$ cat config.mk
export PLATFORM = asap7
export DESIGN_NAME = rsp_vote_collector
export DESIGN_NICKNAME = d
export VERILOG_FILES = /design/src/rtl/rsp_vote_collector_pkg.sv /design/src/rtl/rsp_vote_collector_bit_counter.sv /design/src/rtl/rsp_vote_collector.sv
export SDC_FILE = /design/constraint.sdc
export NUM_CORES = 1
export LEC_CHECK = 0
export BUFFER_PORTS_ARGS = -buffer_cell BUFx4_ASAP7_75t_R
export CAP_MARGIN = 20
export CELL_PAD_IN_SITES_DETAIL_PLACEMENT = 1
export CELL_PAD_IN_SITES_GLOBAL_PLACEMENT = 1
export CORE_AREA = 1 1 15.9 27.1
export CORNER = TC
export CTS_BUF_LIST = BUFx8_ASAP7_75t_R BUFx16f_ASAP7_75t_R
export DETAILED_ROUTE_END_ITERATION = 10
export DIE_AREA = 0 0 16.9 28.1
export GPL_TIMING_DRIVEN = 1
export PLACE_DENSITY = 0.83
export RECOVER_POWER = 25
export SETUP_SLACK_MARGIN = 15.0
export SLEW_MARGIN = 40
export SYNTH_ARGS = -nofsm -noshare
export SYNTH_HDL_FRONTEND = slang
export SYNTH_SLANG_ARGS = --single-unit
$ cat constraint.sdc
# times in ps, capacitances in fF
create_clock -name clk -period 640 [get_ports clk]
set_clock_uncertainty 15 [all_clocks]
set_input_delay 128 -clock clk [delete_from_list [all_inputs] [get_ports clk]]
set_output_delay 128 -clock clk [all_outputs]
set_load 2 [all_outputs]
$ cat src/rtl/rsp_vote_collector_pkg.sv
// Shared types and helpers for the response vote collector: FSM state encoding,
// default response width and a constant-foldable ceil(log2) used to size counters.
package rsp_vote_collector_pkg;

    localparam int RSP_W_DEF = 32;

    typedef enum logic [2:0] {
        ST_IDLE     = 3'd0,
        ST_REQ      = 3'd1,
        ST_WAIT_RSP = 3'd2,
        ST_ACC      = 3'd3,
        ST_GAP      = 3'd4,
        ST_DONE     = 3'd5
    } state_t;

    // Bits needed to hold values 0..value-1; bounded loop so it folds at elaboration.
    function automatic int clog2(input int value);
        int r;
        r = 0;
        for (int i = 0; i < 31; i++) begin
            if ((1 << i) < value) r = i + 1;
        end
        return r;
    endfunction

endpackage

$ cat src/rtl/rsp_vote_collector_bit_counter.sv
// One response-bit slice: counts evaluations in which the bit was 1 and reports
// majority/stability of the count as it will be after the current increment.
module rsp_vote_collector_bit_counter
    import rsp_vote_collector_pkg::*;
#(
    parameter int NUM_EVAL = 7,
    parameter int CW       = clog2(NUM_EVAL + 1)
) (
    input  logic clk,
    input  logic resetn,
    input  logic clear,
    input  logic inc_en,
    input  logic bit_in,
    output logic majority,
    output logic stable
);

    logic [CW-1:0] count;
    logic [CW-1:0] count_next;

    // Votes look at the post-increment value so the final evaluation is included
    // in the same cycle it is accumulated.
    always_comb begin
        count_next = count + CW'(inc_en & bit_in);
        majority   = (count_next > CW'(NUM_EVAL / 2));
        stable     = (count_next == '0) || (count_next == CW'(NUM_EVAL));
    end

    always_ff @(posedge clk) begin
        if (!resetn || clear) count <= '0;
        else                  count <= count_next;
    end

endmodule

$ cat src/rtl/rsp_vote_collector.sv
// Requests NUM_EVAL evaluations of one challenge from rwc_ctrl, votes each bit of
// rsp_pos^rsp_neg and hands the majority response plus stability mask off via valid/ready.
module rsp_vote_collector
    import rsp_vote_collector_pkg::*;
#(
    parameter int RSP_W      = RSP_W_DEF,
    parameter int NUM_EVAL   = 7,
    parameter int GAP_CYCLES = 16,
    parameter int TIMEOUT    = 4096
) (
    input  logic             clk,
    input  logic             resetn,
    input  logic             start,
    output logic             eval_req,
    input  logic             available,
    input  logic [RSP_W-1:0] rsp_pos,
    input  logic [RSP_W-1:0] rsp_neg,
    output logic             busy,
    output logic             rsp_valid,
    input  logic             rsp_ready,
    output logic [RSP_W-1:0] rsp_data,
    output logic [RSP_W-1:0] rsp_stable,
    output logic             timeout_err,
    output state_t           dbg_state
);

    localparam int TW = clog2(TIMEOUT + 1);
    localparam int GW = clog2(GAP_CYCLES + 1);

    if ((NUM_EVAL % 2) == 0 || NUM_EVAL < 1 || NUM_EVAL > 255 || GAP_CYCLES < 1 || TIMEOUT < 2) begin : g_bad_param
        $error("rsp_vote_collector: NUM_EVAL must be odd in 1..255, GAP_CYCLES>=1, TIMEOUT>=2");
    end

    // Result handshake: rsp_valid rises on entry to DONE and holds rsp_data/rsp_stable
    // unchanged until the cycle where rsp_valid && rsp_ready, which is the transfer.
    state_t           state, state_n;
    logic [7:0]       eval_cnt;
    logic [TW-1:0]    to_cnt, to_cnt_inc;
    logic [GW-1:0]    gap_cnt;
    logic [RSP_W-1:0] raw;
    logic [RSP_W-1:0] vote_data, vote_stable;
    logic             acc_last, timeout_hit, clear_cnt, inc_en;

    assign acc_last   = (eval_cnt == 8'(NUM_EVAL - 1));
    assign to_cnt_inc = to_cnt + 1'b1;
    assign clear_cnt  = (state == ST_IDLE) && start;
    assign inc_en     = (state == ST_ACC);
    assign busy       = (state != ST_IDLE);
    assign dbg_state  = state;

    for (genvar i = 0; i < RSP_W; i++) begin : g_bit
        rsp_vote_collector_bit_counter #(.NUM_EVAL(NUM_EVAL)) u_bit (
            .clk      (clk),
            .resetn   (resetn),
            .clear    (clear_cnt),
            .inc_en   (inc_en),
            .bit_in   (raw[i]),
            .majority (vote_data[i]),
            .stable   (vote_stable[i])
        );
    end

    always_comb begin
        state_n     = state;
        eval_req    = 1'b0;
        timeout_hit = 1'b0;
        case (state)
            ST_IDLE: if (start) state_n = ST_REQ;
            // A level-style available left over from the previous evaluation must fall first.
            ST_REQ: begin
                if (!available) begin
                    eval_req = 1'b1;
                    state_n  = ST_WAIT_RSP;
                end
            end
            ST_WAIT_RSP: begin
                if (available) begin
                    state_n = ST_ACC;
                end else if (to_cnt_inc == TW'(TIMEOUT - 1)) begin
                    timeout_hit = 1'b1;
                    state_n     = ST_IDLE;
                end
            end
            ST_ACC:  state_n = acc_last ? ST_DONE : ST_GAP;
            ST_GAP:  if (gap_cnt == GW'(GAP_CYCLES - 1)) state_n = ST_REQ;
            ST_DONE: if (rsp_ready) state_n = ST_IDLE;
            default: state_n = ST_IDLE;
        endcase
    end

    always_ff @(posedge clk) begin
        if (!resetn) begin
            state       <= ST_IDLE;
            eval_cnt    <= '0;
            to_cnt      <= '0;
            gap_cnt     <= '0;
            raw         <= '0;
            rsp_data    <= '0;
            rsp_stable  <= '0;
            rsp_valid   <= 1'b0;
            timeout_err <= 1'b0;
        end else begin
            state <= state_n;
            case (state)
                ST_IDLE: begin
                    if (start) begin
                        eval_cnt    <= '0;
                        timeout_err <= 1'b0;
                    end
                end
                ST_REQ: if (!available) to_cnt <= '0;
                ST_WAIT_RSP: begin
                    if (available) begin
                        raw <= rsp_pos ^ rsp_neg;
                    end else begin
                        to_cnt <= to_cnt_inc;
                        if (timeout_hit) timeout_err <= 1'b1;
                    end
                end
                ST_ACC: begin
                    eval_cnt <= eval_cnt + 1'b1;
                    gap_cnt  <= '0;
                    if (acc_last) begin
                        rsp_data   <= vote_data;
                        rsp_stable <= vote_stable;
                        rsp_valid  <= 1'b1;
                    end
                end
                ST_GAP:  gap_cnt <= gap_cnt + 1'b1;
                ST_DONE: if (rsp_ready) rsp_valid <= 1'b0;
                default: ;
            endcase
        end
    end

endmodule

==> insert_results.sql, run 1 <==
INSERT INTO impl_metrics (metric_group, metric, value, unit) VALUES
('yosys', 'syn-cell-area', '151', 'um2'),
('sta', 'setup_tns', '0', 'ps'),
('place', 'place_area', '166', 'um2'),
('yosys', 'synthAdderAreaFrac', '0', ''),
('power', 'power_leakage', '171', 'nW'),
('detailed_routing', 'via_per_inst', '6.64', ''),
('cts', 'clockRootBuffer', 'BUFx8', ''),
('power', 'power_per_cell_area', '4870', 'mW/mm2'),
('yosys', 'synth_compound_area_frac', '0.160', ''),
('place', 'hpwlAfterDp', '1940', 'um'),
('yosys', 'synth_flop_cell', 'DFFHQNx1', ''),
('yosys', 'postSynthCellCount', '1134', ''),
('sta', 'report.final.hold_viol_count', '0', ''),
('floorplan', 'floorplan.die_area', '475', 'um2'),
('yosys', 'synthSimpleGateAreaFrac', '0.276', ''),
('floorplan', 'die_h', '28.1', 'um'),
('detailed_routing', 'wl_per_cell', '1.93', 'um'),
('global_routing', 'grt.total_usage', '0.0697', ''),
('cts', 'cts_sinks', '223', ''),
('sta', 'worst_margin_pin_slew', '321', 'ps'),
('final_layout', 'layout.nets', '1308', ''),
('sta', 'slew_violations', '12', ''),
('power', 'sequentialPowerShare', '0.524', ''),
('sta', 'finalCriticalPeriod', '486', 'ps'),
('detailed_routing', 'wirelength', '2770', 'um'),
('min_path', 'hold-path-endpoint', 'rsp_valid', ''),
('cts', 'insertion_delay', '80', 'ps'),
('yosys', 'largest_family_of_logic_cells_by_synthesized_area', 'simple AND/OR/NAND/NOR gates', ''),
('floorplan', 'core_area', '385', 'um2'),
('sta', 'hold_slack_final', '53.6', 'ps'),
('setup_path', 'path_class', 'reg -> reg', ''),
('power', 'worst_ir_drop_on_vdd', '2530', 'uV'),
('global_routing', 'grt_overflow', '0', ''),
('setup_path', 'crit-reg2reg-launch', 'dbg_state[2]', ''),
('power', 'power.switching', '0.000205', 'W'),
('setup_path', 'worst_r2r_path_depth', '7', ''),
('final_layout', 'finalCoreUtilization', '0.445', ''),
('yosys', 'post_synth.cell_area_avg', '0.134', 'um2'),
('min_path', 'min_delay_path_depth', '2', ''),
('floorplan', 'placement_rows', '96', ''),
('sta', 'finalSetupViolations', '0', ''),
('place', 'weighted_congestion_at_the_end_of_routability_driven_global_placement', '0.535', ''),
('final_layout', 'fin_area', '171', 'um2'),
('cts', 'cts-buffers-inserted', '13', ''),
('setup_path', 'regToRegEndpoint', 'rsp_data[7]', ''),
('min_path', 'hp-class', 'reg -> reg', ''),
('global_routing', 'grt_first_pass_wirelength', '4510', 'um'),
('detailed_routing', 'drt.antenna.violating_nets', '0', ''),
('setup_path', 'start_kind', 'flip-flop', ''),
('yosys', 'synth.cells.most_frequent', 'DFFHQNx1, NAND2x1, OA211x2', ''),
('cts', 'cts_tree', 'done', ''),
('yosys', 'yosys-top-cells-area', 'DFFHQNx1, NAND2x1, OA211x2', ''),
('final_layout', 'fill_cells', '2342', ''),
('sta', 'rsz_0062_raised_after_global_routing', 'no', ''),
('yosys', 'netlist-cell-type-count', '32', ''),
('yosys', 'post-synth-top-count-cell', 'DFFHQNx1', ''),
('detailed_routing', 'drtPass1Iterations', '4', ''),
('setup_path', 'timing.critical_path.required', '688', 'ps'),
('sta', 'worst_slew_margin_rel', '-0.00308', ''),
('yosys', 'synth_xor_area_frac', '0.0700', ''),
('place', 'io_buffers', '139', ''),
('power', 'comb_power_share', '0.118', ''),
('outcome', 'result_of_the_run', 'finished, violations left', ''),
('cts', 'cts-resized-gates', '0', ''),
('yosys', 'synth_largest_area_cell', 'DFFHQNx1', ''),
('yosys', 'post-synth-top-area-fraction', '0.430', ''),
('power', 'cell_int_power', '0.000630', 'W'),
('outcome', 'violations_in_the_final_reports', 'max-slew violations', ''),
('yosys', 'synth_nets', '1203', ''),
('cts', 'ctsHoldBuffers', '0', ''),
('setup_path', 'max_fo_critical_path', '70', '');
## kinds of logic (layout without fill, tap and decap cells)
family          after synthesis  after routing
buf+inv                     151            262
compound gates              220            220
simple gates                474            474
xor+xnor                     66             66
flops                       223            223
## metal layers
metal | track usage | wire [um] | part of all wire
M2 | 0.146 | 1060 | 0.38
M3 | 0.159 | 1490 | 0.54
M4 | 0.0140 | 147 | 0.053
M5 | 0.0147 | 68 | 0.025
M6 | 0 | 0 | 0
M7 | 0 | 0 | 0
## critical path, stage by stage, from the launching register on
cell      delay [ps]
DFFHQNx1          80
INVx1             41
OR3x2             41
BUFx2            116
OR3x1             64
OR2x2             30
XOR2x2            35
OA211x2           25
## cell type report
| cell class | instances | area (um2) | share of cell area |
|---|---|---|---|
| multi-input combinational | 760 | 76.6 | 0.447 |
| timing repair buffer | 150 | 15.1 | 0.0883 |
| inverter | 91 | 3.98 | 0.0232 |
| sequential | 223 | 65.0 | 0.380 |
| clock inverter | 5 | 0.277 | 0.00162 |
| tap | 192 | 5.60 | 0.0327 |
| clock buffer | 16 | 4.69 | 0.0274 |
## layout by cell type (no fill, tap or decap), types with 2 or more instances in the layout
cell type  synthesis  layout
DFFHQNx1         223     223
NAND2x1          171     171
BUFx4              0     138
OA211x2          101     101
INVx1             90      93
NOR2x1            82      82
AND3x1            75      75
XOR2x2            64      64
OR3x1             46      46
AND2x2            45      45
AO21x1            44      44
OR2x2             42      42
OAI21x1           39      39
OA21x2            18      18
BUFx16f            0      13
AOI21x1            8       8
OR4x1              6       6
BUFx3             21       6
BUFx2             32       5
OR5x1              4       4
AO32x1             4       4
AO22x1             3       3
BUFx8              0       3
INVx2              0       2
## power by group through the flow
stage | logic, W | clock network (W) | registers [W]
6_report | 0.0000985 | 0.000299 | 0.000437
5_1_grt | 0.000103 | 0.000314 | 0.000437
4_1_cts | 0.0000991 | 0.000304 | 0.000438
3_5_place_dp | 0.0000987 | 0 | 0.000452
3_3_place_gp | 0.0000982 | 0 | 0.000452
2_1_floorplan | 0.0000807 | 0 | 0.000449
## metrics by stage
| stage | power (W) | cells | setup slack, ps |
|---|---|---|---|
| floorplan | 0.000530 | 1134 | 313 |
| global placement | 0.000551 | 1414 | 223 |
| detailed placement | 0.000551 | 1414 | 216 |
| CTS | 0.000841 | 1435 | 201 |
| finish | 0.000835 | 1437 | 154 |
| global route | 0.000854 | 1437 | 140 |
## state kept, by name, indices dropped and copies added (netlist names)
signal,cells
rsp_valid,1
rsp_stable,32
eval_cnt,8
gap_cnt,5
rsp_data,32
dbg_state,3
g_bit.u_bit.count,96
raw,32
to_cnt,13
timeout_err,1
## how the worst max path moves through the flow
stage                 start  depth (start not counted)                  endpoint
2_1_floorplan        resetn                          5  g_bit[18].u_bit.count[2]
3_3_place_gp   dbg_state[2]                          6              rsp_data[29]
3_5_place_dp   dbg_state[2]                          6            rsp_stable[27]
4_1_cts        dbg_state[1]                          5                  eval_req
5_1_grt        dbg_state[2]                          7              rsp_data[12]
6_report       dbg_state[2]                          7               rsp_data[7]
No activity file was read; power rests on OpenSTA's default activity.
==> run 2: changes to the inputs <==
==> constraint.sdc (replaced) <==
# times in ps, capacitances in fF
create_clock -name clk -period 470 [get_ports clk]
set_clock_uncertainty 15 [all_clocks]
set_input_delay 94 -clock clk [delete_from_list [all_inputs] [get_ports clk]]
set_output_delay 94 -clock clk [all_outputs]
set_load 2 [all_outputs]
==> insert_results.sql, run 2 (same netlist as run 1, synthesis figures left out) <==
INSERT INTO impl_metrics (metric_group, metric, value, unit) VALUES
('outcome', 'result_of_the_run', 'finished, final reports clean', ''),
('setup_path', 'worst-endpoint-arrival', '476', 'ps'),
('final_layout', 'multiInputGateArea', '76.6', 'um2'),
('setup_path', 'critical_path.endpoint_type', 'flip-flop', ''),
('final_layout', 'drive_above_1_share', '0.355', ''),
('cts', 'insertion_delay', '82', 'ps'),
('detailed_routing', 'wirelength', '2790', 'um'),
('final_layout', 'fill_cells', '2376', ''),
('floorplan', 'die_width', '16.9', 'um'),
('detailed_routing', 'drtPass1Iterations', '3', ''),
('final_layout', 'area_growth_syn_to_layout', '13.2', '%'),
('detailed_routing', 'drt-initial-drc-count', '197', ''),
('sta', 'finalWorstSetupSlack', '43.2', 'ps'),
('cts', 'path_clk_slew', '17', 'ps'),
('place', 'hpwlAfterDp', '1950', 'um'),
('detailed_routing', 'via_per_inst', '6.66', ''),
('global_routing', 'grt_overflow', '0', ''),
('power', 'power_leakage', '172', 'nW'),
('final_layout', 'leading_cell_type_in_the_layout_fill_and_taps_excluded', 'DFFHQNx1', ''),
('sta', 'setup_tns', '0', 'ps'),
('setup_path', 'critPathSlowestCell', 'DFFHQNx1', ''),
('setup_path', 'path_class', 'reg -> reg', ''),
('setup_path', 'critical_path.max_stage_delay', '85', 'ps'),
('sta', 'fraction_of_the_cycle_the_final_worst_path_needs', '0.908', ''),
('cts', 'ctsHoldBuffers', '0', ''),
('global_routing', 'grt.total_usage', '0.0717', ''),
('power', 'worst_ir_drop_on_vdd', '3160', 'uV'),
('sta', 'report.final.hold_viol_count', '0', ''),
('floorplan', 'placement_rows', '96', ''),
('setup_path', 'regToRegEndpoint', 'rsp_data[25]', ''),
('final_layout', 'layout.nets', '1308', ''),
('sta', 'finalSetupViolations', '0', ''),
('job', 'max_cap_violations', '0', ''),
('sta', 'finalCriticalPeriod', '427', 'ps'),
('global_routing', 'grt_pass1_vias', '9849', ''),
('detailed_routing', 'detail_route.drc_violations', '0', ''),
('floorplan', 'initial_core_util', '0.393', ''),
('cts', 'cts_sinks', '223', ''),
('floorplan', 'die_h', '28.1', 'um'),
('min_path', 'hp-class', 'in -> reg', ''),
('place', 'io_buffers', '139', ''),
('setup_path', 'cp-startpoint', 'dbg_state[2]', ''),
('setup_path', 'critical_path.endpoint', 'rsp_data[25]', ''),
('floorplan', 'io_pins', '140', ''),
('sta', 'slew_violations', '0', ''),
('final_layout', 'seq_area', '65.0', 'um2'),
('cts', 'cts_tree', 'done', ''),
('floorplan', 'core_area', '385', 'um2'),
('detailed_routing', 'drt.antenna.violating_nets', '0', ''),
('setup_path', 'critical_path.cell_chain', 'INVx4 -> OR3x2 -> BUFx2 -> OR3x1 -> OR2x2 -> XOR2x2 -> OA211x2', ''),
('final_layout', 'most-common-layout-cells', 'DFFHQNx1, NAND2x1, BUFx4, OA211x2, INVx1', ''),
('setup_path', 'start_kind', 'flip-flop', ''),
('sta', 'worst_slew_margin_rel', '0.296', ''),
('place', 'weighted_congestion_at_the_end_of_routability_driven_global_placement', '0.521', ''),
('final_layout', 'antenna_cells_inserted', '0', ''),
('cts', 'cts-resized-gates', '0', ''),
('sta', 'hold_slack_final', '47.7', 'ps'),
('final_layout', 'largest_register_ffs', '96', ''),
('cts', 'cts-buffers-inserted', '13', ''),
('power', 'power_per_cell_area', '6500', 'mW/mm2'),
('final_layout', 'max_flop_register', 'g_bit.u_bit.count', ''),
('floorplan', 'floorplan.die_area', '475', 'um2'),
('detailed_routing', 'num_vias', '9560', ''),
('final_layout', 'finalCoreUtilization', '0.445', ''),
('detailed_routing', 'wl_per_cell', '1.94', 'um'),
('power', 'total_power', '0.00111', 'W'),
('setup_path', 'max_fo_critical_path', '48', ''),
('global_routing', 'grt_first_pass_wirelength', '4580', 'um'),
('sta', 'rsz_0062_raised_after_global_routing', 'no', ''),
('sta', 'worst_margin_pin_slew', '225', 'ps'),
('place', 'place_ws', '93.8', 'ps'),
('cts', 'cts_setup_buffers', '0', ''),
('cts', 'htree_levels', '1', ''),
('sta', 'fmax', '2.34', 'GHz'),
('global_routing', 'pin_count_of_the_biggest_net_entering_global_routing', '119', ''),
('cts', 'clock_path_buffers', '3', ''),
('min_path', 'min_delay_path_depth', '4', ''),
('setup_path', 'ff2ff_setup_slack', '43', 'ps'),
('cts', 'clockRootBuffer', 'BUFx8', ''),
('setup_path', 'timing.critical_path.required', '519', 'ps'),
('setup_path', 'worst_r2r_path_depth', '7', ''),
('setup_path', 'crit-reg2reg-launch', 'dbg_state[2]', '');
## run 2: where the power goes
group          internal (W)  switching [W]  leakage (nW)
Clock              0.000193       0.000189          6.79
Sequential         0.000581      0.0000145          48.8
Combinational     0.0000637      0.0000723           116
Total              0.000837       0.000275           172
## run 2: how the worst min path moves through the flow
stage | start | end | slack [ps]
finish | rsp_ready | rsp_valid | 48
global route | rsp_ready | rsp_valid | 46
CTS | rsp_ready | rsp_valid | 44
detailed placement | eval_cnt[7] | eval_cnt[7] | 52
global placement | eval_cnt[7] | eval_cnt[7] | 51
floorplan | rsp_valid | rsp_valid | 49
## run 2: layer usage
metal / global-route usage / vias up / wire length [um] / part of all wire
M1: - / 3949 / - / -
M7: 0 / - / 0 / 0
M4: 0.0151 / 76 / 165 / 0.059
M5: 0.0189 / 0 / 90 / 0.032
M6: 0 / 0 / 0 / 0
M3: 0.164 / 296 / 1490 / 0.53
M2: 0.147 / 5239 / 1050 / 0.38
## run 2: layout make-up
| cell class | instances | area share |
|---|---|---|
| clock buffers | 15 | 0.0247 |
| multi-input cells | 760 | 0.447 |
| repair buffers | 150 | 0.0911 |
| flip-flops and latches | 223 | 0.380 |
| inverters | 91 | 0.0235 |
| well taps | 192 | 0.0327 |
| clock inverters | 4 | 0.00136 |
## run 2: stage by stage
stage / instances / cell area (um2)
final: 1435 / 171
after global routing: 1435 / 171
after CTS: 1435 / 171
after detailed placement: 1416 / 167
after global placement: 1416 / 167
after floorplan: 1134 / 151
## run 2: worst max-delay path: cells and delay by family (launching register included)
| family | cells | cell delay [ps] |
|---|---|---|
| AND/OR/NAND/NOR | 3 | 127 |
| buffers and inverters | 2 | 103 |
| flip-flops | 1 | 85 |
| XOR/XNOR | 1 | 35 |
| AO/OA/AOI/OAI | 1 | 26 |
==> run 3: changes to the inputs <==
--- a/config.mk
+++ b/config.mk
@@ -11,7 +11,6 @@
 export CELL_PAD_IN_SITES_GLOBAL_PLACEMENT = 1
 export CORE_AREA = 1 1 15.9 27.1
 export CORNER = TC
-export CTS_BUF_LIST = BUFx8_ASAP7_75t_R BUFx16f_ASAP7_75t_R
 export DETAILED_ROUTE_END_ITERATION = 10
 export DIE_AREA = 0 0 16.9 28.1
 export GPL_TIMING_DRIVEN = 1
==> insert_results.sql, run 3 (same netlist as run 1, synthesis figures left out) <==
INSERT INTO impl_metrics (metric_group, metric, value, unit) VALUES
('place', 'hpwlAfterDp', '1950', 'um'),
('sta', 'fmax', '2.34', 'GHz'),
('final_layout', 'leading_cell_type_in_the_layout_fill_and_taps_excluded', 'DFFHQNx1', ''),
('global_routing', 'grt_first_pass_wirelength', '4590', 'um'),
('final_layout', 'drive_above_1_share', '0.356', ''),
('cts', 'ctsHoldBuffers', '0', ''),
('detailed_routing', 'detail_route.drc_violations', '0', ''),
('cts', 'cts_sinks', '223', ''),
('floorplan', 'floorplan.die_area', '475', 'um2'),
('final_layout', 'fill_cells', '2373', ''),
('cts', 'cts-buffers-inserted', '13', ''),
('setup_path', 'worstPathBufferInverterCount', '2', ''),
('global_routing', 'global_route.usage.m2', '0.147', ''),
('final_layout', 'max_flop_register', 'g_bit.u_bit.count', ''),
('place', 'io_buffers', '139', ''),
('cts', 'insertion_delay', '82', 'ps'),
('global_routing', 'grt.total_usage', '0.0718', ''),
('detailed_routing', 'drtPass1Iterations', '4', ''),
('final_layout', 'seq_area', '65.0', 'um2'),
('floorplan', 'initial_core_util', '0.393', ''),
('setup_path', 'critical_path.max_stage_delay', '85', 'ps'),
('detailed_routing', 'wl_per_cell', '1.95', 'um'),
('sta', 'fraction_of_the_cycle_the_final_worst_path_needs', '0.910', ''),
('outcome', 'result_of_the_run', 'finished, final reports clean', ''),
('cts', 'htree_levels', '1', ''),
('detailed_routing', 'drt-initial-drc-count', '199', ''),
('final_layout', 'largest_register_ffs', '96', ''),
('setup_path', 'timing.critical_path.required', '519', 'ps'),
('final_layout', 'antenna_cells_inserted', '0', ''),
('cts', 'clock_path_buffers', '3', ''),
('detailed_routing', 'wirelength', '2790', 'um'),
('final_layout', 'area_growth_syn_to_layout', '13.2', '%'),
('job', 'max_cap_violations', '0', ''),
('setup_path', 'critical_path.endpoint_type', 'flip-flop', ''),
('floorplan', 'die_width', '16.9', 'um'),
('detailed_routing', 'num_vias', '9541', ''),
('setup_path', 'critical_path.cell_chain', 'INVx4 -> OR3x2 -> BUFx2 -> OR3x1 -> OR2x2 -> XOR2x2 -> OA211x2', ''),
('floorplan', 'placement_rows', '96', ''),
('sta', 'report.final.hold_viol_count', '0', ''),
('cts', 'cts_setup_buffers', '0', ''),
('power', 'power_leakage', '172', 'nW'),
('global_routing', 'grt_overflow', '0', ''),
('cts', 'path_clk_slew', '18', 'ps'),
('setup_path', 'max_fo_critical_path', '48', ''),
('sta', 'finalSetupViolations', '0', ''),
('detailed_routing', 'drt.antenna.violating_nets', '0', ''),
('sta', 'slew_violations', '0', ''),
('setup_path', 'delay_heaviest_family_cp', 'simple AND/OR/NAND/NOR gates', ''),
('final_layout', 'multiInputGateArea', '76.6', 'um2'),
('cts', 'clockRootBuffer', 'BUFx8', ''),
('sta', 'worst_margin_pin_slew', '226', 'ps'),
('sta', 'rsz_0062_raised_after_global_routing', 'no', ''),
('setup_path', 'start_kind', 'flip-flop', ''),
('sta', 'worst_slew_margin_rel', '0.295', ''),
('sta', 'hold_slack_final', '47.6', 'ps'),
('min_path', 'hp-class', 'in -> reg', ''),
('detailed_routing', 'via_per_inst', '6.65', ''),
('floorplan', 'die_h', '28.1', 'um'),
('place', 'weighted_congestion_at_the_end_of_routability_driven_global_placement', '0.521', ''),
('global_routing', 'groute.layer.m3.usage', '0.164', ''),
('setup_path', 'worst-endpoint-arrival', '476', 'ps'),
('floorplan', 'core_area', '385', 'um2'),
('setup_path', 'critPathSlowestCell', 'DFFHQNx1', ''),
('final_layout', 'layout.nets', '1308', ''),
('global_routing', 'grt-busiest-layer', 'M3', ''),
('cts', 'cts-resized-gates', '0', ''),
('global_routing', 'pin_count_of_the_biggest_net_entering_global_routing', '119', ''),
('global_routing', 'grt_pass1_vias', '9857', ''),
('power', 'worst_ir_drop_on_vdd', '3380', 'uV'),
('sta', 'finalCriticalPeriod', '428', 'ps'),
('setup_path', 'path_class', 'reg -> reg', ''),
('sta', 'setup_tns', '0', 'ps'),
('power', 'power_per_cell_area', '6530', 'mW/mm2'),
('final_layout', 'most-common-layout-cells', 'DFFHQNx1, NAND2x1, BUFx4, OA211x2, INVx1', ''),
('floorplan', 'io_pins', '140', ''),
('cts', 'cts_tree', 'done', ''),
('global_routing', 'grt_use_m4', '0.0151', '');
## run 3: cell count changes in the layout (fill, tap and decap cells not counted)
cell,change
BUFx16f,-1
BUFx2,+2
BUFx24,+1
BUFx4f,+1
BUFx8,-1
INVx1,-2
## run 3: routing by layer
| metal | wire (um) | part of all wire | vias to the layer above |
|---|---|---|---|
| M1 | - | - | 3949 |
| M2 | 1050 | 0.38 | 5213 |
| M3 | 1480 | 0.53 | 301 |
| M4 | 171 | 0.061 | 78 |
| M5 | 90 | 0.032 | 0 |
| M6 | 0 | 0 | 0 |
| M7 | 0 | 0 | - |
## run 3: tightest hold or removal path: stages
cell and delay [ps]:
BUFx4 20, INVx1 7, AO21x1 20, AND3x1 15
## run 3: where the power goes
| part | switching (W) | internal (W) | total [W] |
|---|---|---|---|
| clock | 0.000189 | 0.000200 | 0.000388 |
| sequential | 0.0000145 | 0.000581 | 0.000596 |
| combinational | 0.0000725 | 0.0000637 | 0.000136 |
## run 3: path summary, 6_finish.rpt
kind / from / slack [ps] / cells after the start / end
min: rsp_ready / 48 / 4 / rsp_valid
max: dbg_state[2] / 42 / 7 / rsp_data[5]
max reg2reg: dbg_state[2] / 42 / 7 / rsp_data[5]
min reg2reg: eval_cnt[7] / 52 / 2 / eval_cnt[7]
## run 3: metrics by stage
step	setup slack [ps]	utilization	total power (W)	std cells	cell area, um2
after global routing	29.3	0.445	0.00115	1435	171
after CTS	64.0	0.446	0.00113	1435	172
final	42.3	0.445	0.00112	1435	171
after floorplan	153	-	0.000721	1134	151
after global placement	97.3	0.434	0.000752	1416	167
after detailed placement	93.8	0.434	0.000754	1416	167
## run 3: area by class of cell
cell class	count	area share
multi-input cells	760	0.447
clock inverters	2	0.000850
inverters	91	0.0235
repair buffers	150	0.0910
well taps	192	0.0327
clock buffers	17	0.0259
flip-flops and latches	223	0.379
